File: config.mk
export PLATFORM = asap7
export DESIGN_NAME = mips_ifetch
export DESIGN_NICKNAME = d
export VERILOG_FILES = /design/src/rtl/mips_pkg.sv /design/src/rtl/mips_ifetch_fifo.sv /design/src/rtl/mips_ifetch.sv
export SDC_FILE = /design/constraint.sdc
export NUM_CORES = 1
export LEC_CHECK = 0
export ABC_AREA = 1
export BUFFER_PORTS_ARGS = -buffer_cell BUFx2_ASAP7_75t_R
export CAP_MARGIN = 5
export CORE_MARGIN = 2
export CORE_UTILIZATION = 55
export CORNER = WC
export DETAILED_ROUTE_END_ITERATION = 6
export MAX_ROUTING_LAYER = M5
export PLACE_DENSITY = 0.78
export SYNTH_ARGS = -nofsm -noshare
export SYNTH_HDL_FRONTEND = slang
export SYNTH_SLANG_ARGS = --single-unit
File: constraint.sdc
# times in ps, capacitances in fF
create_clock -name clk -period 520 [get_ports clk]
set_input_delay 130 -clock clk [delete_from_list [all_inputs] [get_ports clk]]
set_output_delay 130 -clock clk [all_outputs]
set_load 3 [all_outputs]
File: src/rtl/mips_pkg.sv
// Shared constants and helpers for the MIPS instruction-fetch front end.
package mips_pkg;

  localparam int unsigned INST_W     = 32;
  localparam int unsigned DEF_ADDR_W = 32;
  localparam int unsigned PC_STEP    = 4;

  // Bits needed to hold values 0 .. value-1 (minimum 0).
  function automatic int unsigned clog2(input int unsigned value);
    int unsigned res;
    res = 0;
    while ((64'd1 << res) < 64'(value)) res = res + 1;
    return res;
  endfunction

endpackage

File: src/rtl/mips_ifetch_fifo.sv
// In-order prefetch queue with a registered head entry so the consumer side
// sees only flops; flush drops every entry in one cycle.
module mips_ifetch_fifo
  import mips_pkg::*;
#(
  parameter int unsigned  DEPTH    = 4,
  parameter int unsigned  W        = 64,
  parameter logic [W-1:0] RST_HEAD = '0
) (
  input  logic                        clk,
  input  logic                        rst_n,
  input  logic                        i_push,
  input  logic [W-1:0]                i_data,
  input  logic                        i_pop,
  input  logic                        i_flush,
  output logic [W-1:0]                o_head,
  output logic [clog2(DEPTH+1)-1:0]   o_count,
  output logic                        o_empty
);

  localparam int unsigned CNT_W = clog2(DEPTH + 1);
  localparam int unsigned PTR_W = clog2(DEPTH);

  logic [W-1:0]     r_mem [DEPTH];
  logic [PTR_W-1:0] r_wr_ptr;
  logic [PTR_W-1:0] r_rd_ptr;
  logic [CNT_W-1:0] r_count;
  logic             r_valid;
  logic [W-1:0]     r_head;

  logic             w_do_push;
  logic             w_do_pop;
  logic [PTR_W-1:0] w_rd_ptr_nxt;
  logic [CNT_W-1:0] w_left;
  logic [CNT_W-1:0] w_count_nxt;
  logic [W-1:0]     w_head_nxt;

  // Next head: bypass the incoming word when nothing older remains.
  always_comb begin
    w_do_pop     = i_pop & r_valid;
    w_do_push    = i_push & ((r_count != CNT_W'(DEPTH)) | w_do_pop);
    w_rd_ptr_nxt = r_rd_ptr + PTR_W'(w_do_pop);
    w_left       = r_count - CNT_W'(w_do_pop);
    w_count_nxt  = w_left + CNT_W'(w_do_push);
    w_head_nxt   = (w_left == '0) ? i_data : r_mem[w_rd_ptr_nxt];
  end

  always_ff @(posedge clk or negedge rst_n) begin
    if (!rst_n) begin
      r_wr_ptr <= '0;
      r_rd_ptr <= '0;
      r_count  <= '0;
      r_valid  <= 1'b0;
      r_head   <= RST_HEAD;
    end else if (i_flush) begin
      r_wr_ptr <= '0;
      r_rd_ptr <= '0;
      r_count  <= '0;
      r_valid  <= 1'b0;
    end else begin
      if (w_do_push) r_wr_ptr <= r_wr_ptr + PTR_W'(1);
      r_rd_ptr <= w_rd_ptr_nxt;
      r_count  <= w_count_nxt;
      r_valid  <= (w_count_nxt != '0);
      if (w_count_nxt != '0) r_head <= w_head_nxt;
    end
  end

  always_ff @(posedge clk) begin
    if (w_do_push && !i_flush) r_mem[r_wr_ptr] <= i_data;
  end

  assign o_head  = r_head;
  assign o_count = r_count;
  assign o_empty = ~r_valid;

endmodule

File: src/rtl/mips_ifetch.sv
// Instruction-fetch front end: credit-limited request issue to a variable
// latency memory, in-order prefetch queue, and redirect with stale-response drop.
module mips_ifetch
  import mips_pkg::*;
#(
  parameter int unsigned       ADDR_W   = DEF_ADDR_W,
  parameter int unsigned       DEPTH    = 4,
  parameter logic [ADDR_W-1:0] RESET_PC = '0
) (
  input  logic              clk,
  input  logic              rst_n,
  output logic              imem_req,
  output logic [ADDR_W-1:0] imem_addr,
  input  logic              imem_gnt,
  input  logic              imem_rvalid,
  input  logic [INST_W-1:0] imem_rdata,
  input  logic              redirect,
  input  logic [ADDR_W-1:0] redirect_pc,
  output logic              inst_valid,
  output logic [INST_W-1:0] inst,
  output logic [ADDR_W-1:0] inst_pc,
  input  logic              inst_ready
);

  localparam int unsigned CNT_W = clog2(DEPTH + 1);
  localparam int unsigned SUM_W = CNT_W + 1;
  localparam int unsigned ENT_W = ADDR_W + INST_W;

  logic [ADDR_W-1:0] r_fetch_pc;
  logic [ADDR_W-1:0] r_resp_pc;
  logic [CNT_W-1:0]  r_outstanding;
  logic [CNT_W-1:0]  r_discard;

  logic [ADDR_W-1:0] w_redir_pc;
  logic [CNT_W-1:0]  w_count;
  logic [CNT_W-1:0]  w_out_nxt;
  logic              w_credit;
  logic              w_grant;
  logic              w_resp;
  logic              w_push;
  logic              w_pop;
  logic              w_empty;
  logic [ENT_W-1:0]  w_head;

  // Queue space is reserved at issue, so in-flight plus queued never exceeds DEPTH.
  always_comb begin
    w_credit   = (({1'b0, r_outstanding} + {1'b0, w_count}) < SUM_W'(DEPTH));
    w_grant    = imem_req & imem_gnt;
    w_resp     = imem_rvalid & (r_outstanding != '0);
    w_out_nxt  = r_outstanding + CNT_W'(w_grant) - CNT_W'(w_resp);
    w_push     = w_resp & ~redirect & (r_discard == '0);
    w_pop      = inst_ready & ~redirect;
    w_redir_pc = redirect_pc & ~ADDR_W'(3);
  end

  assign imem_req  = rst_n & ~redirect & w_credit;
  assign imem_addr = r_fetch_pc;

  // Redirect reloads both PCs and marks every still-in-flight word as stale.
  always_ff @(posedge clk or negedge rst_n) begin
    if (!rst_n) begin
      r_fetch_pc    <= RESET_PC;
      r_resp_pc     <= RESET_PC;
      r_outstanding <= '0;
      r_discard     <= '0;
    end else begin
      r_outstanding <= w_out_nxt;
      if (redirect) begin
        r_fetch_pc <= w_redir_pc;
        r_resp_pc  <= w_redir_pc;
        r_discard  <= w_out_nxt;
      end else begin
        if (w_grant) r_fetch_pc <= r_fetch_pc + ADDR_W'(PC_STEP);
        if (w_resp) begin
          if (r_discard != '0) r_discard <= r_discard - CNT_W'(1);
          else                 r_resp_pc <= r_resp_pc + ADDR_W'(PC_STEP);
        end
      end
    end
  end

  mips_ifetch_fifo #(
    .DEPTH    (DEPTH),
    .W        (ENT_W),
    .RST_HEAD ({RESET_PC, {INST_W{1'b0}}})
  ) u_fifo (
    .clk     (clk),
    .rst_n   (rst_n),
    .i_push  (w_push),
    .i_data  ({r_resp_pc, imem_rdata}),
    .i_pop   (w_pop),
    .i_flush (redirect),
    .o_head  (w_head),
    .o_count (w_count),
    .o_empty (w_empty)
  );

  assign inst_valid = ~w_empty;
  assign inst       = w_head[INST_W-1:0];
  assign inst_pc    = w_head[ENT_W-1:INST_W];

endmodule

File: asap7_excerpts/config.mk
# Excerpt of asap7/config.mk
# A value set with ?= is a default, which the design's own settings replace.
export DONT_USE_CELLS          = *x1p*_ASAP7* *xp*_ASAP7*
export DONT_USE_CELLS          += SDF* ICG*
export IO_PLACER_H             ?= M4
export IO_PLACER_V             ?= M5
export PLACE_DENSITY ?= 0.60
export MIN_ROUTING_LAYER       ?= M2
export MIN_CLK_ROUTING_LAYER   ?= M4
export MAX_ROUTING_LAYER       ?= M7
File: asap7_excerpts/tech.lef
# Excerpt of asap7/lef/asap7_tech_1x_201209.lef
LAYER M1
  TYPE ROUTING ;
  DIRECTION VERTICAL ;
  PITCH 0.036 ;
  WIDTH 0.018 ;
END M1
LAYER M2
  TYPE ROUTING ;
  DIRECTION HORIZONTAL ;
  WIDTH 0.018 ;
  PITCH 0.045 0.036 ;
END M2
LAYER M3
  TYPE ROUTING ;
  DIRECTION VERTICAL ;
  PITCH 0.036 ;
  WIDTH 0.018 ;
END M3
LAYER M4
  TYPE ROUTING ;
  DIRECTION HORIZONTAL ;
  PITCH 0.048 ;
  WIDTH 0.024 ;
END M4
LAYER M5
  TYPE ROUTING ;
  DIRECTION VERTICAL ;
  PITCH 0.048 ;
  WIDTH 0.024 ;
END M5
LAYER M6
  TYPE ROUTING ;
  DIRECTION HORIZONTAL ;
  PITCH 0.064 ;
  WIDTH 0.032 ;
END M6
LAYER M7
  TYPE ROUTING ;
  DIRECTION VERTICAL ;
  PITCH 0.064 ;
  WIDTH 0.032 ;
  TYPE ROUTING ;
  DIRECTION VERTICAL ;
END M7
# Excerpt of asap7/lef/asap7sc7p5t_28_R_1x_220121a.lef
SITE asap7sc7p5t
  CLASS CORE ;
  SIZE 0.054 BY 0.270 ;
END asap7sc7p5t
File: asap7_excerpts/setRC.tcl
# Excerpt of asap7/setRC.tcl
# kohm/um and fF/um, for estimates until the routed wires are extracted.
set_layer_rc -layer M2 -resistance 4.62311E-02 -capacitance 1.84542E-01
set_layer_rc -layer M3 -resistance 3.63251E-02 -capacitance 1.53955E-01
set_layer_rc -layer M4 -resistance 2.03083E-02 -capacitance 1.89434E-01
set_layer_rc -layer M5 -resistance 1.93005E-02 -capacitance 1.71593E-01
set_layer_rc -layer M6 -resistance 1.18619E-02 -capacitance 1.76146E-01
set_layer_rc -layer M7 -resistance 1.25311E-02 -capacitance 1.47030E-01
set_wire_rc -signal -resistance 3.23151E-02 -capacitance 1.73323E-01
set_wire_rc -clock -resistance 5.13971E-02 -capacitance 1.44549E-01
File: asap7_excerpts/cells.lib
/* Parts of the Liberty data used for synthesis and timing (excerpt, values as in the source).
   Cells: for some kinds of gate, the type with the most total area after synthesis (run 1). It also
   covers part of the worst setup path after synthesis (run 1). Some of that path's arcs have their
   delay table, in full. Units and nominal conditions, the same in each file, are given once. Other
   cells, attributes and tables are omitted. */
/* asap7/lib/NLDM/asap7sc7p5t_AO_RVT_SS_nldm_211120.lib.gz */
library (asap7sc7p5t_AO_RVT_SS_nldm_211120) {
  delay_model : table_lookup;
  capacitive_load_unit (1,ff);
  leakage_power_unit : "1pW";
  time_unit : "1ps";
  voltage_unit : "1V";
  nom_temperature : 100;
  nom_voltage : 0.63;
  operating_conditions (PVT_0P63V_100C) {
    process : 1;
    temperature : 100;
    voltage : 0.63;
  }
  cell (AO21x1_ASAP7_75t_R) {
    area : 0.08748;
    leakage_power () {
      value : 1595.57;
    }
    pin (Y) {
      direction : output;
      function : "(A1 * A2) + (B)";
    }
    pin (A1) {
      direction : input;
      capacitance : 0.514506;
    }
    pin (A2) {
      direction : input;
      capacitance : 0.528252;
    }
    pin (B) {
      direction : input;
      capacitance : 0.529141;
    }
  }
}
/* asap7/lib/NLDM/asap7sc7p5t_INVBUF_RVT_SS_nldm_220122.lib.gz */
library (asap7sc7p5t_INVBUF_RVT_SS_nldm_211120) {
  lu_table_template (delay_template_7x7_x1) {
    variable_1 : input_net_transition;
    variable_2 : total_output_net_capacitance;
  }
  cell (BUFx2_ASAP7_75t_R) {
    area : 0.0729;
    pin (Y) {
      direction : output;
      function : "A";
      timing () {
        related_pin : "A";
        timing_sense : positive_unate;
        timing_type : combinational;
        cell_fall (delay_template_7x7_x1) {
          index_1 ("5, 10, 20, 40, 80, 160, 320");
          index_2 ("1.44, 2.88, 5.76, 11.52, 23.04, 46.08, 92.16");
          values ( \
            "27.6902, 32.3373, 40.2369, 54.6986, 82.7959, 138.678, 250.223", \
            "29.3422, 33.9744, 41.8852, 56.3616, 84.4575, 140.361, 251.908", \
            "32.9584, 37.607, 45.5072, 60.0092, 88.1342, 144.035, 255.588", \
            "39.9892, 44.6455, 52.5143, 66.8659, 94.9252, 150.788, 262.339", \
            "51.0861, 56.051, 64.2226, 78.8034, 106.827, 162.144, 273.686", \
            "65.5947, 71.0918, 79.6918, 94.6481, 122.853, 178.479, 288.892", \
            "84.2326, 90.3932, 99.7744, 115.247, 143.56, 199.475, 310.949" \
          );
        }
      }
    }
    pin (A) {
      direction : input;
      capacitance : 0.5065;
    }
  }
  cell (INVx1_ASAP7_75t_R) {
    area : 0.04374;
    pin (Y) {
      direction : output;
      function : "!A";
      timing () {
        related_pin : "A";
        timing_sense : negative_unate;
        timing_type : combinational;
        cell_rise (delay_template_7x7_x1) {
          index_1 ("5, 10, 20, 40, 80, 160, 320");
          index_2 ("0.72, 1.44, 2.88, 5.76, 11.52, 23.04, 46.08");
          values ( \
            "9.93603, 14.6233, 23.8787, 42.3144, 79.1168, 152.711, 299.817", \
            "11.7055, 16.4251, 25.6911, 44.1006, 80.8881, 154.471, 301.598", \
            "15.21, 20.0288, 29.3156, 47.7034, 84.4857, 158.116, 305.027", \
            "20.1677, 26.8262, 36.9058, 55.3468, 92.0173, 165.379, 312.396", \
            "26.7299, 36.0015, 49.924, 70.5385, 107.323, 180.453, 327.172", \
            "35.0102, 47.861, 67.3146, 96.2208, 137.845, 211.234, 357.597", \
            "45.5214, 63.2034, 89.6068, 130.32, 188.379, 272.288, 419.513" \
          );
        }
      }
    }
    pin (A) {
      direction : input;
      capacitance : 0.578766;
    }
  }
}
/* asap7/lib/NLDM/asap7sc7p5t_OA_RVT_SS_nldm_211120.lib.gz */
library (asap7sc7p5t_OA_RVT_SS_nldm_211120) {
  cell (OAI21x1_ASAP7_75t_R) {
    area : 0.11664;
    leakage_power () {
      value : 1909.21;
    }
    pin (Y) {
      direction : output;
      function : "(!A1 * !A2) + (!B)";
    }
    pin (A1) {
      direction : input;
      capacitance : 1.02824;
    }
    pin (A2) {
      direction : input;
      capacitance : 0.874367;
    }
    pin (B) {
      direction : input;
      capacitance : 1.16756;
    }
  }
}
/* asap7/lib/NLDM/asap7sc7p5t_SEQ_RVT_SS_nldm_220123.lib */
library (asap7sc7p5t_SEQ_RVT_SS_nldm_220123) {
  cell (DFFHQNx1_ASAP7_75t_R) {
    area : 0.2916;
    leakage_power () {
      value : 3148.24;
    }
    pin (QN) {
      direction : output;
      function : "IQN";
    }
    pin (CLK) {
      direction : input;
      capacitance : 0.446638;
    }
    pin (D) {
      direction : input;
      capacitance : 0.524726;
    }
    ff (IQN,IQNN) {
      clocked_on : "CLK";
      next_state : "!D";
    }
  }
}
/* asap7/lib/NLDM/asap7sc7p5t_SIMPLE_RVT_SS_nldm_211120.lib.gz */
library (asap7sc7p5t_SIMPLE_RVT_SS_nldm_211120) {
  cell (NAND3x1_ASAP7_75t_R) {
    area : 0.16038;
    leakage_power () {
      value : 1108.92;
    }
    pin (Y) {
      direction : output;
      function : "(!A) + (!B) + (!C)";
    }
    pin (A) {
      direction : input;
      capacitance : 1.2053;
    }
    pin (B) {
      direction : input;
      capacitance : 1.17111;
    }
    pin (C) {
      direction : input;
      capacitance : 1.11928;
    }
  }
  cell (NOR2x1_ASAP7_75t_R) {
    area : 0.08748;
    leakage_power () {
      value : 1352.53;
    }
    pin (Y) {
      direction : output;
      function : "(!A * !B)";
    }
    pin (A) {
      direction : input;
      capacitance : 0.940205;
    }
    pin (B) {
      direction : input;
      capacitance : 0.955654;
    }
  }
}
-- After elaboration in Yosys (flattened, before gate mapping)
Memories as Yosys holds them, arrays and structs flattened.
Cells that the tools add are included.
- equal/unequal tests: 2
- bitwise gates (word level): 11
- add/subtract/negate cells: 10
- multiplexer cells: 16
- reductions and logical operators: 14
- order comparisons: 1
- operators by type and width (operator ; count):
    $mux 32 ; 5
    $add 32x3->32 const B ; 2
    $mux 64 ; 1
    $mux 3 ; 4
    $and 1x1->1 ; 9
    $reduce_bool 3->1 ; 3
    $reduce_bool 2->1 ; 4
    $add 3x1->3 ; 2
    $logic_not 3->1 ; 2
    $mux 2 ; 3
    $reduce_and 2->1 ; 3
    $sub 3x1->3 ; 2
    $add 3x3->4 ; 1
    $lt 4x3->1 const B ; 1
    $mux 1 ; 3
    $ne 3x3->1 const B ; 1
    $sub 3x1->3 const B ; 1
    $add 2x1->2 ; 1
    $add 2x1->2 const B ; 1
    $ne 2x2->1 const B ; 1
    $logic_and 1x1->1 ; 1
    $logic_not 1->1 ; 1
    $not 1->1 ; 1
    $or 1x1->1 ; 1
- RAM bits: 256
- logic and storage cells: 64
- output and inout bits: 98
- memories kept: 1
- bits in registers: 142
- bits of input ports: 70
- memories (memory ; words ; bits a word ; rd ports ; clocked after memory_dff ; wr ports ; line ; source):
    u_fifo.r_mem ; 4 ; 64 ; 1 ; 0 ; 1 ; mips_ifetch_fifo.sv:24 ; logic [W-1:0] r_mem [DEPTH];

-- Logic depth before layout (Yosys ltp)
Gate-level depths: netlist (run 1).
- word-level depth: 8
- depth in mapped cells: 12

-- By module
From an unflattened synthesis (run 1), not the netlist that was laid out.
- cell total of the unflattened synthesis: 2786
- area total of the unflattened synthesis: 351.349 um2
- by module, submodules not included (module ; area each (um2) ; sequential area each (um2) ; cells an instance ; instances):
    mips_ifetch_fifo ; 277.428 ; 101.943 ; 2218 ; 1
    mips_ifetch ; 73.921 ; 25.019 ; 568 ; 1

-- Worst setup path after synthesis (run 1)
OpenSTA, ideal clock, no wires.
- path kind: input to register
- from: input redirect
- to: register r_discard[1]
- cell stages on the path: 12
- data required time: 481.6 ps
- arrival time: 534.0 ps
- setup slack: -52.4 ps
- path buffers: 2
- library setup time: 38.4 ps
- path through: BUFx6f > INVx3 > AND4x1 > NAND3x1 > OA21x2 > BUFx2 > INVx1 > AO21x1 > FAx1 > NAND2x1 > AO21x1 > OAI21x1
- cells in the longest elaborated chain, start to end: 7
- ends and longest elaborated chain (item ; line ; source):
    start, declared ; mips_ifetch.sv:17 ; input logic redirect,
    $not 1->1 (no line) ; -- ;
    $and 1x1->1 (2 in series) ; mips_ifetch.sv:56 ; assign imem_req = rst_n & ~redirect & w_credit;
    $and 1x1->1 ; mips_ifetch.sv:48 ; w_grant = imem_req & imem_gnt;
    $add 3x1->3 ; mips_ifetch.sv:50 ; w_out_nxt = r_outstanding + CNT_W'(w_grant) - CNT_W'(w_resp);
    $sub 3x1->3 ; mips_ifetch.sv:50 ;
    net w_out_nxt[1] ; mips_ifetch.sv:36 ; logic [CNT_W-1:0] w_out_nxt;
    $mux 3 ; mips_ifetch.sv:68 ; if (redirect) begin
    end signal, assigned ; mips_ifetch.sv:71 ; r_discard <= w_out_nxt;
    end signal, assigned ; mips_ifetch.sv:75 ; if (r_discard != '0) r_discard <= r_discard - CNT_W'(1);
    end, declared ; mips_ifetch.sv:32 ; logic [CNT_W-1:0] r_discard;
The timed path passes the listed nets, and every way through them passes these cells.
A chain may end at the register's enable or synchronous reset.

-- Worst setup path in the final report (run 1)
- from: register u_fifo.r_valid
- to: register u_fifo.r_head[2], in the netlist u_fifo.o_head[2]
- cells in the longest elaborated chain, start to end: 6
- ends and longest elaborated chain (item ; line ; source):
    start, declared ; mips_ifetch_fifo.sv:28 ; logic r_valid;
    start signal, assigned ; mips_ifetch_fifo.sv:64 ; r_valid <= (w_count_nxt != '0);
    $and 1x1->1 * ; mips_ifetch_fifo.sv:40 ; w_do_pop = i_pop & r_valid;
    parallel branches: the longest is 5 deep, another holds $sub 3x1->3 ; -- ;
    end signal, assigned ; mips_ifetch_fifo.sv:65 ; if (w_count_nxt != '0) r_head <= w_head_nxt;
    end, declared ; mips_ifetch_fifo.sv:29 ; logic [W-1:0] r_head;
Mark *: on every way between the ends.

-- Use of the excerpt's cells after synthesis (run 1)
- cells by type (library cell ; count ; total area (um2)):
    DFFHQNx1 ; 248 ; 72.317
    AO21x1 ; 438 ; 38.316
    NOR2x1 ; 273 ; 23.882
    NAND3x1 ; 131 ; 21.010
    OAI21x1 ; 154 ; 17.963
    BUFx2 ; 130 ; 9.477
    INVx1 ; 210 ; 9.185
    other types (37) ; 864 ; 131.176
    total ; 2448 ; 323.326

-- Worst setup path after synthesis (run 1), arc by arc
OpenSTA, ideal clock, no wires.
- path kind: input to register
- arrival at the input port: 130.0 ps
- arcs (library cell ; pins ; transitions ; input slew (ps) ; fanout ; output load (fF) ; cell delay (ps) ; output arrival (ps)):
    BUFx6f ; A -> Y ; fall -> fall ; 0.0 ; 10 ; 8.31 ; 27.5 ; 157.5
    INVx3 ; A -> Y ; fall -> rise ; 21.2 ; 5 ; 3.35 ; 17.9 ; 175.4
    AND4x1 ; A -> Y ; rise -> rise ; 21.6 ; 1 ; 1.17 ; 47.1 ; 222.5
    NAND3x1 ; B -> Y ; rise -> fall ; 30.0 ; 3 ; 2.85 ; 28.0 ; 250.4
    OA21x2 ; A1 -> Y ; fall -> fall ; 35.4 ; 1 ; 0.51 ; 40.1 ; 290.5
    BUFx2 ; A -> Y ; fall -> fall ; 13.4 ; 3 ; 3.65 ; 37.3 ; 327.9
    INVx1 ; A -> Y ; fall -> rise ; 25.5 ; 2 ; 1.41 ; 21.7 ; 349.6
    AO21x1 ; A2 -> Y ; rise -> rise ; 27.1 ; 1 ; 1.39 ; 36.1 ; 385.7
    FAx1 ; CI -> SN ; rise -> rise ; 26.7 ; 2 ; 1.45 ; 77.5 ; 463.1
    NAND2x1 ; B -> Y ; rise -> fall ; 89.9 ; 1 ; 0.53 ; 21.3 ; 484.5
    AO21x1 ; A2 -> Y ; fall -> fall ; 25.7 ; 1 ; 1.17 ; 37.2 ; 521.7
    OAI21x1 ; B -> Y ; fall -> rise ; 20.1 ; 1 ; 0.53 ; 12.4 ; 534.0
- arrival time: 534.0 ps
- data required time: 481.6 ps
- setup slack: -52.4 ps

==> summary.txt, run 1 <==
Outcome
  • Status: complete, but fails checks
  • Failing checks: setup timing

Setup path
  • CP Data Arrival Time: 688 ps
  • Req. time, crit path: 625 ps
  • Delay-heaviest family, CP: simple AND/OR/NAND/NOR gates
  • Crit. End Element: register
  • Bufs and invs on worst path: 3
  • CP Launch Type: register
  • Worst Path Max Fanout: 21
  • Worst r2r src: u_fifo.r_valid
  • CP Cell Sequence: NOR2x2 > NAND2x2 > BUFx3 > NOR2x2 > XNOR2x2 > BUFx6f > BUFx12f > AOI21x1 > OAI21x1 > NAND2x1 > OAI21x1 > NAND2x2
  • Critical Setup Path Class: reg -> reg
  • CP Launch Point: u_fifo.r_valid
  • Worst stage delay on the critical path: 111 ps
  • CP max-delay cell: DFFASRHQNx1

Global routing
  • GR Util M2: 23.6%
  • Vias in the first global route: 21000
  • First-pass GRT wire length: 11000 µm
  • GRT M4 Usage: 2.55%
  • Most Crowded Layer GR: M2
  • Largest net degree at the start of global routing: 55
  • GR Util M3: 22.1%
  • GRT Util Overall: 13.5%
  • Gr ovfl total: 0

Route
  • Drt initial violations: 668
  • DR vias: 24100
  • Total Wirelength: 8230 µm
  • TritonRoute pass-1 iters: 4
  • DRC viols: 0
  • Wire per inst: 2.65 µm
  • Number of nets with antenna violations after routing: 0
  • Vias/cell: 7.76

Synth
  • Cell variety after synth: 44
  • Post-synth top flop: DFFHQNx1
  • Post-synth top area share: 22.4%
  • Count leader, synth: AO21x1
  • Avg Synthesized Cell Area: 0.132 µm²
  • YS warnings: 1
  • Post-synth ARST share: 35.4%
  • Synthesized area: 323 µm²
  • Number of synthesized register bits: 384
  • Synthesized netlist cell count: 2448
  • Top post-synthesis cells by count: 438 x AO21x1, 273 x NOR2x1, 248 x DFFHQNx1
  • Largest cells by area after synthesis: DFFHQNx1 22%, DFFASRHQNx1 16%, AO21x1 12%
  • Seq/Total Area, Yosys: 38.3%
  • Cell taking the most area after synthesis: DFFHQNx1

Finish
  • Layout area overhead: 24.2%
  • Nets: 2983
  • Share of cells above drive strength 1: 29.7%
  • N_diodes: 0

STA
  • Slew headroom: 36.2%
  • Slew Viols, Final: 0
  • Final setup fails: 269
  • Worst slew pin tran: 204 ps
  • Setup ws final: -63.1 ps
  • Final hold vios: 0
  • Clock Skews: 14.2 ps
  • Peak Freq: 1710 MHz
  • Post-route clock period utilization: 112%
  • Hold Slack: 27.7 ps
  • RSZ-0062 raised after global routing: yes
  • Fin crit period: 583 ps

Run
  • Max-Cap Viols: 0

Min path
  • Worst hold path class: in -> async

Power and ir drop
  • Leak: 5490 nW
  • Max VDD drop: 4210 µV
  • Power Density: 8680 nW/µm²
  • Design Power: 3.48 mW

Die
  • Initial Utilization: 55.6%
  • Die W: 28.2 µm
  • Ports: 168
  • Die ar.: 798 µm²
  • Core Box Area: 581 µm²
  • Die height: 28.2 µm
  • Row count: 89

Place
  • Number of I/O port buffers: 161
  • DP HPWL: 5070 µm
  • Pre-CTS setup slack: -81.9 ps
  • Placer Congestion: 0.659

CTS
  • CTS hold repair buffers: 0
  • CTS Buf Count: 23
  • # clock sinks: 384
  • Worst-skew pair later-pin latency: 137 ps
  • CTS HTree Levels: 1
  • Worst-path clk slew: 23 ps
  • CTS tree: done
  • Bufs on Longest Clock Path: 3
  • Clock root buffer: BUFx8
==> registers in the layout (all words and copies together), names as in the netlist <==
name,cells
r_discard,3
u_fifo.o_count,3
u_fifo.r_wr_ptr,2
u_fifo.r_valid,1
u_fifo.r_rd_ptr,2
imem_addr,30
r_resp_pc,30
u_fifo.r_mem,248
r_outstanding,3
u_fifo.o_head,62
==> path summary, 6_finish.rpt <==
path,slack (ps),to,depth (start not counted)
hold reg to reg,83,r_discard[1],1
setup / recovery,-63,u_fifo.o_head[2],12
max in group asynchronous,305,u_fifo.o_head[50],3
hold / removal,28,imem_addr[4],2
min in group clk,36,u_fifo.r_mem[0][31],2
setup reg to reg,-63,u_fifo.o_head[2],12
==> cell type report <==
class | instances | area [µm²]
Clock buffer | 37 | 8.86
Inverter | 219 | 10.1
Fill cell | 2492 | 180
Timing Repair inverter | 2 | 0.175
Tie cell | 140 | 6.12
Clock inverter | 5 | 0.423
Timing Repair Buffer | 479 | 60.9
Tap cell | 178 | 5.19
Multi-Input combinational cell | 1663 | 186
Sequential cell | 384 | 124
==> routing by layer <==
| layer | routed length (µm) | vias to the layer above |
|---|---|---|
| M3 | 4290 | 1752 |
| M7 | 0 | - |
| M6 | 0 | 0 |
| M1 | - | 8820 |
| M2 | 2680 | 13400 |
| M5 | 249 | 0 |
| M4 | 1010 | 157 |
==> worst register-to-register path, delay by kind of cell, from the launching register on <==
kind,cells,stage delay (ps)
AOI/OAI and AO/OA,3,100
xor gates and xnor gates,1,91
buffers and inverters,3,119
DFF,1,111
and+or+nand+nor,5,130
==> logic make-up after synthesis <==
kind of cell             count (synthesis)  share of synthesized area, %
flip-flops                             384                          38.3
AO/OA/AOI/OAI                          789                          24.6
XOR/XNOR                                23                          1.14
AND/OR/NAND/NOR                        845                          27.3
other                                    2                        0.0271
buffers and inverters                  403                          8.54
adder cells (fa/ha/maj)                  2                         0.104
==> through the flow <==
stage          cells  util (%)  TNS (ps)  instance area (µm²)
2_1_floorplan   2586         -      -694                  330
3_3_place_gp    2941      60.2    -11229                  350
3_5_place_dp    2941      60.2    -13321                  350
4_1_cts         3004      62.7     -1545                  365
5_1_grt         3107      69.1     -9257                  401
6_report        3107      69.1     -5191                  401
==> power breakdown <==
part | switching, mW | internal (mW)
Clock | 0.245 | 0.279
Combinational | 0.963 | 0.827
Sequential | 0.151 | 1.01
Total | 1.36 | 2.12
==> placed cells by master (no fill, tap or decap), types with 66 or more instances in the layout <==
cell type and count:
AO21x1 438, BUFx6f 93, BUFx12f 88, NAND3x1 85
NOR2x2 117, NAND2x2 69, NOR2x1 159, TIEHIx1 136
OAI21x1 154, INVx1 204, AND3x1 66, NAND2x1 172
DFFASRHQNx1 136, BUFx2 246, DFFHQNx1 248, OR3x1 71
AOI21x1 152
==> timing repair <==
| item | CTS | global route |
|---|---|---|
| pin swaps | 7 | 66 |
| resized for setup | 77 | 432 |
| hold endpoints to repair | 0 | 0 |
| setup buffers | 14 | 48 |
| endpoints found under the setup margin | 78 | 311 |
| gates cloned | 8 | 57 |
Power figures use the tool's default switching activity.
==> run 2: changes to the inputs <==
GPL_TIMING_DRIVEN = 1   (was default)
REMOVE_ABC_BUFFERS = 1   (was default)
==> summary.txt, run 2 (synthesis gave the netlist of run 1 again) <==
Outcome
  • Status: complete, but fails checks
  • Failing checks: setup timing

Power and ir drop
  • NetSw: 1.31 mW
  • Clock group share of total power: 15.6%
  • Combinational share of power: 50.2%
  • Sw Ratio: 38.8%
  • Share of power burned in registers: 34.1%
  • Internal: 2.05 mW
  • Leak: 4790 nW
  • Max VDD drop: 3150 µV
  • Power Density: 8810 nW/µm²

Die
  • Initial Utilization: 55.6%
  • Row count: 89
  • Core Box Area: 581 µm²
  • Ports: 168
  • Die height: 28.2 µm
  • Die W: 28.2 µm
  • Die ar.: 798 µm²

Setup path
  • CP Launch Type: register
  • Worst Path Max Fanout: 8
  • CP Data Arrival Time: 658 ps
  • R2r setup slk: -41 ps
  • Critical Setup Path Class: reg -> reg
  • Req. time, crit path: 617 ps
  • Crit. End Element: register

CTS
  • CTS HTree Levels: 1
  • Worst-skew pair later-pin latency: 135 ps
  • CTS hold repair buffers: 0
  • CTS Buf Count: 23
  • CTS tree: done
  • Clock root buffer: BUFx8
  • Worst-path clk slew: 23 ps
  • # clock sinks: 384
  • Bufs on Longest Clock Path: 3

Global routing
  • First-pass GRT wire length: 11300 µm
  • Vias in the first global route: 21200
  • GRT Util Overall: 13.9%
  • Gr ovfl total: 0
  • Largest net degree at the start of global routing: 45

STA
  • Slew headroom: 23.0%
  • Clock Skews: 14.2 ps
  • Peak Freq: 1780 MHz
  • RSZ-0062 raised after global routing: yes
  • Final hold vios: 0
  • Slew Viols, Final: 0
  • Fin crit period: 561 ps
  • Post-route clock period utilization: 108%
  • Worst slew pin tran: 246 ps
  • Final setup fails: 100
  • Setup ws final: -41.3 ps
  • Fin Setup TNS: -1834 ps

Finish
  • Most flops, register: u_fifo.r_mem
  • Most frequent cells in the layout: 438 x AO21x1, 258 x NOR2x1, 252 x BUFx2
  • Largest register FFs: 248
  • Post-Layout Cell Count: 3051
  • Most common cell after layout, fill and taps aside: AO21x1
  • Layout area overhead: 18.0%
  • N_diodes: 0
  • Share of cells above drive strength 1: 24.3%
  • Nets: 2928

Run
  • Max-Cap Viols: 0

Route
  • DRC viols: 0
  • Drt initial violations: 474
  • TritonRoute pass-1 iters: 4
  • DR vias: 23300
  • Number of nets with antenna violations after routing: 0
  • Total Wirelength: 7530 µm
  • Wire per inst: 2.47 µm
  • Vias/cell: 7.64

Place
  • Placer Congestion: 0.653
  • Number of I/O port buffers: 161
  • DP HPWL: 5250 µm
  • Placed Cells: 2960

Min path
  • Worst hold path class: in -> async
[run 2: cell types whose count changed in the layout (fill, tap and decap cells not counted), moves of 4 or more]
cell	previous run	this run
INVx2	9	5
BUFx2	246	252
BUFx12f	88	57
NAND3x2	47	32
NAND3x1	85	100
BUFx6f	93	71
NOR2x2	117	18
INVx3	5	9
BUFx4f	14	9
NOR2x1	159	258
BUFx10	9	5
[run 2: per-stage QoR]
step	power [mW]	cell area [µm²]	hold slack [ps]	utilization [%]	setup WS (ps)
6_report	3.36	381	29.1	65.6	-41.3
5_1_grt	3.46	381	23.5	65.6	-50.9
4_1_cts	3.28	368	25.1	63.3	-36.0
3_5_place_dp	2.71	351	81.1	60.5	-76.3
3_3_place_gp	2.69	351	79.4	60.5	-63.0
2_1_floorplan	2.43	312	77.2	-	-674
[run 2: worst paths after layout]
kind                                start                 end  cells past startpoint
hold / removal                      rst_n   u_fifo.o_head[24]                      2
hold reg to reg              r_discard[1]        r_discard[1]                      1
setup reg to reg           u_fifo.r_valid   u_fifo.o_head[25]                     13
max in group asynchronous           rst_n   u_fifo.o_head[50]                      3
setup / recovery           u_fifo.r_valid   u_fifo.o_head[25]                     13
min in group clk            imem_rdata[1]  u_fifo.r_mem[0][1]                      2
[run 2: routing by layer]
layer  part of all wire, %  wire length (µm)  vias up  GRT usage, %
M1                       -                 -     8718             -
M2                      34              2580    13000          24.6
M3                      52              3930     1482          23.0
M4                      11               843      160          2.17
M5                     2.3               176        0          1.67
M6                       0                 0        0             -
M7                       0                 0        -             -
[run 2: layout make-up]
type | instances | area, µm²
flip-flops and latches | 384 | 124
tie cells | 140 | 6.12
inverters | 219 | 10.4
well taps | 178 | 5.19
multi-input cells | 1659 | 177
fillers | 2688 | 200
repair buffers | 429 | 48.8
clock inverters | 10 | 1.37
repair inverters | 1 | 0.117
clock buffers | 31 | 8.31
[run 2: power by group through the flow]
stage / clock (mW) / sequential, mW / combinational, mW
finish: 0.524 / 1.15 / 1.69
global route: 0.544 / 1.16 / 1.76
CTS: 0.525 / 1.14 / 1.61
detailed placement: 0 / 1.16 / 1.55
global placement: 0 / 1.16 / 1.53
floorplan: 0 / 1.15 / 1.28
[run 2: timing repair]
action,in CTS,in global routing
gates cloned,4,14
pin swaps,41,51
setup buffers,15,19
setup endpoints to repair,64,303
hold endpoints to repair,0,0
resized for setup,89,176
[run 2: worst max-delay path: stages, from the launching register on]
cell	delay (ps)
DFFASRHQNx1	103
NOR2x1	33
NAND2x2	38
BUFx6f	36
NOR2x2	20
XNOR2x2	74
INVx5	39
BUFx6f	37
BUFx12f	27
AOI21x1	23
OAI21x1	19
NAND2x1	24
OAI21x1	26
NAND2x2	20
==> run 3: changes to the inputs <==
ABC_CLOCK_PERIOD_IN_PS = 520   (was default)
PLACE_DENSITY = 0.81   (was 0.78)
==> summary.txt, run 3 (synthesis gave the netlist of run 1 again) <==
Finish
  • Share of cells above drive strength 1: 26.1%
  • Layout area overhead: 19.4%
  • Most common cell after layout, fill and taps aside: AO21x1
  • Most flops, register: u_fifo.r_mem
  • Most frequent cells in the layout: 438 x AO21x1, 248 x DFFHQNx1, 241 x BUFx2
  • Fillcell total: 2530
  • Largest register FFs: 248
  • Nets: 2922
  • N_diodes: 0
  • Fin util: 66.4%
  • Post-Layout Cell Count: 3046

Route
  • Wire per inst: 2.56 µm
  • Total Wirelength: 7800 µm
  • Drt initial violations: 596
  • TritonRoute pass-1 iters: 4
  • DRC viols: 0
  • Top Layer Used: M5
  • Number of nets with antenna violations after routing: 0
  • M3 wire len: 4050 µm
  • M4 wire len: 971 µm
  • WL M2: 2560 µm
  • Vias/cell: 7.78
  • DR vias: 23700

Global routing
  • GRT Util Overall: 13.7%
  • First-pass GRT wire length: 11100 µm
  • Gr ovfl total: 0
  • Vias in the first global route: 20800
  • Largest net degree at the start of global routing: 70

STA
  • Worst slew pin tran: 226 ps
  • Peak Freq: 1770 MHz
  • Slew headroom: 29.3%
  • Hold Slack: 13.1 ps
  • Slew Viols, Final: 0
  • RSZ-0062 raised after global routing: yes
  • Clock Skews: 15.5 ps
  • Fin crit period: 564 ps
  • Final hold vios: 0
  • Final setup fails: 184
  • Setup ws final: -44.5 ps
  • Post-route clock period utilization: 109%

Die
  • Initial Utilization: 55.6%
  • Die ar.: 798 µm²
  • Core Box Area: 581 µm²
  • Die W: 28.2 µm
  • Row count: 89
  • Die height: 28.2 µm
  • Ports: 168

Setup path
  • CP Cell Sequence: NOR2x1 > NAND2x2 > BUFx6f > NOR2x2 > XNOR2x2 > BUFx3 > BUFx12f > AOI21x1 > OAI21x1 > NAND2x1 > OAI21x1 > NAND2x2
  • Worst Path Max Fanout: 19
  • CP max-delay cell: DFFASRHQNx1
  • CP Data Arrival Time: 664 ps
  • Bufs and invs on worst path: 3
  • Worst r2r src: u_fifo.r_valid
  • R2R depth: 12
  • CP Launch Type: register
  • Delay-heaviest family, CP: simple AND/OR/NAND/NOR gates
  • R2r setup slk: -44 ps
  • Req. time, crit path: 620 ps
  • Crit. End Element: register
  • R2R Path End: u_fifo.o_head[29]
  • Worst stage delay on the critical path: 110 ps
  • Critical Setup Path Class: reg -> reg

Power and ir drop
  • Design Power: 3.38 mW
  • Leak: 4990 nW
  • Power Density: 8760 nW/µm²
  • Max VDD drop: 3790 µV

CTS
  • CTS hold repair buffers: 0
  • # clock sinks: 384
  • Clock root buffer: BUFx8
  • CTS HTree Levels: 1
  • Worst-skew pair later-pin latency: 140 ps
  • Bufs on Longest Clock Path: 3
  • CTS tree: done
  • CTS Buf Count: 23
  • Worst-path clk slew: 23 ps

Place
  • Number of I/O port buffers: 161
  • Placer Congestion: 0.632
  • DP HPWL: 5120 µm
  • Placed Cells: 2929

Outcome
  • Status: complete, but fails checks
  • Failing checks: setup timing

Min path
  • Worst hold path class: in -> async

Run
  • Max-Cap Viols: 0
## run 3: changes by cell type in the layout (fill, tap and decap cells not counted), sizes merged
| cell | previous run | this run |
|---|---|---|
| INV | 227 | 224 |
| AND2 | 40 | 42 |
| BUF | 460 | 459 |
| CKINVDC | 3 | 0 |
## run 3: how the worst max path moves through the flow
stage / depth (start not counted) / start / end / slack [ps]
2_1_floorplan: 10 / redirect / u_fifo.o_head[0] / -674
3_3_place_gp: 12 / redirect / u_fifo.o_head[53] / -75
3_5_place_dp: 12 / redirect / u_fifo.o_head[53] / -82
4_1_cts: 7 / u_fifo.o_count[0] / imem_req / -38
5_1_grt: 13 / u_fifo.r_valid / u_fifo.o_head[22] / -54
6_report: 12 / u_fifo.r_valid / u_fifo.o_head[29] / -44
## run 3: metrics by stage
stage                     cell area, µm²  setup slack (ps)  setup TNS, ps
after global routing                 386             -53.9          -5856
after global placement               348             -75.0         -13730
final                                386             -44.5          -3162
after CTS                            365             -38.2          -1799
after detailed placement             348             -81.9         -15381
after floorplan                      312              -674        -122712
## run 3: layout make-up
cell class	instances	area, µm²	share of cell area [%]
clock inverter	5	0.481	0.125
sequential	384	124	32.1
tie	140	6.12	1.59
multi-input combinational	1661	181	46.8
timing repair buffer	422	51.0	13.2
clock buffer	37	8.65	2.24
inverter	219	10.0	2.60
tap	178	5.19	1.34
## run 3: worst register-to-register path, stage delays in order (launching register included)
cell	delay [ps]
DFFASRHQNx1	110
NOR2x1	35
NAND2x2	31
BUFx6f	35
NOR2x2	17
XNOR2x2	80
BUFx3	46
BUFx12f	32
AOI21x1	45
OAI21x1	22
NAND2x1	28
OAI21x1	26
NAND2x2	21
## run 3: where the power goes
part / internal, mW / switching [mW] / total, mW
Sequential: 1.01 / 0.150 / 1.16
Clock: 0.271 / 0.246 / 0.517
Combinational: 0.780 / 0.916 / 1.70
Total: 2.06 / 1.31 / 3.38
## run 3: metal layers
metal	track usage, %	up-vias
M6	-	0
M5	1.64	0
M1	-	8713
M3	22.2	1690
M7	-	-
M4	2.40	165
M2	24.5	13100
## run 3: repair_timing
item | in CTS | in global routing
setup buffers | 13 | 23
endpoints found under the setup margin | 226 | 273
hold endpoints to repair | 0 | 0
pin swaps | 27 | 29
cloned | 4 | 37
gates resized for setup | 112 | 246
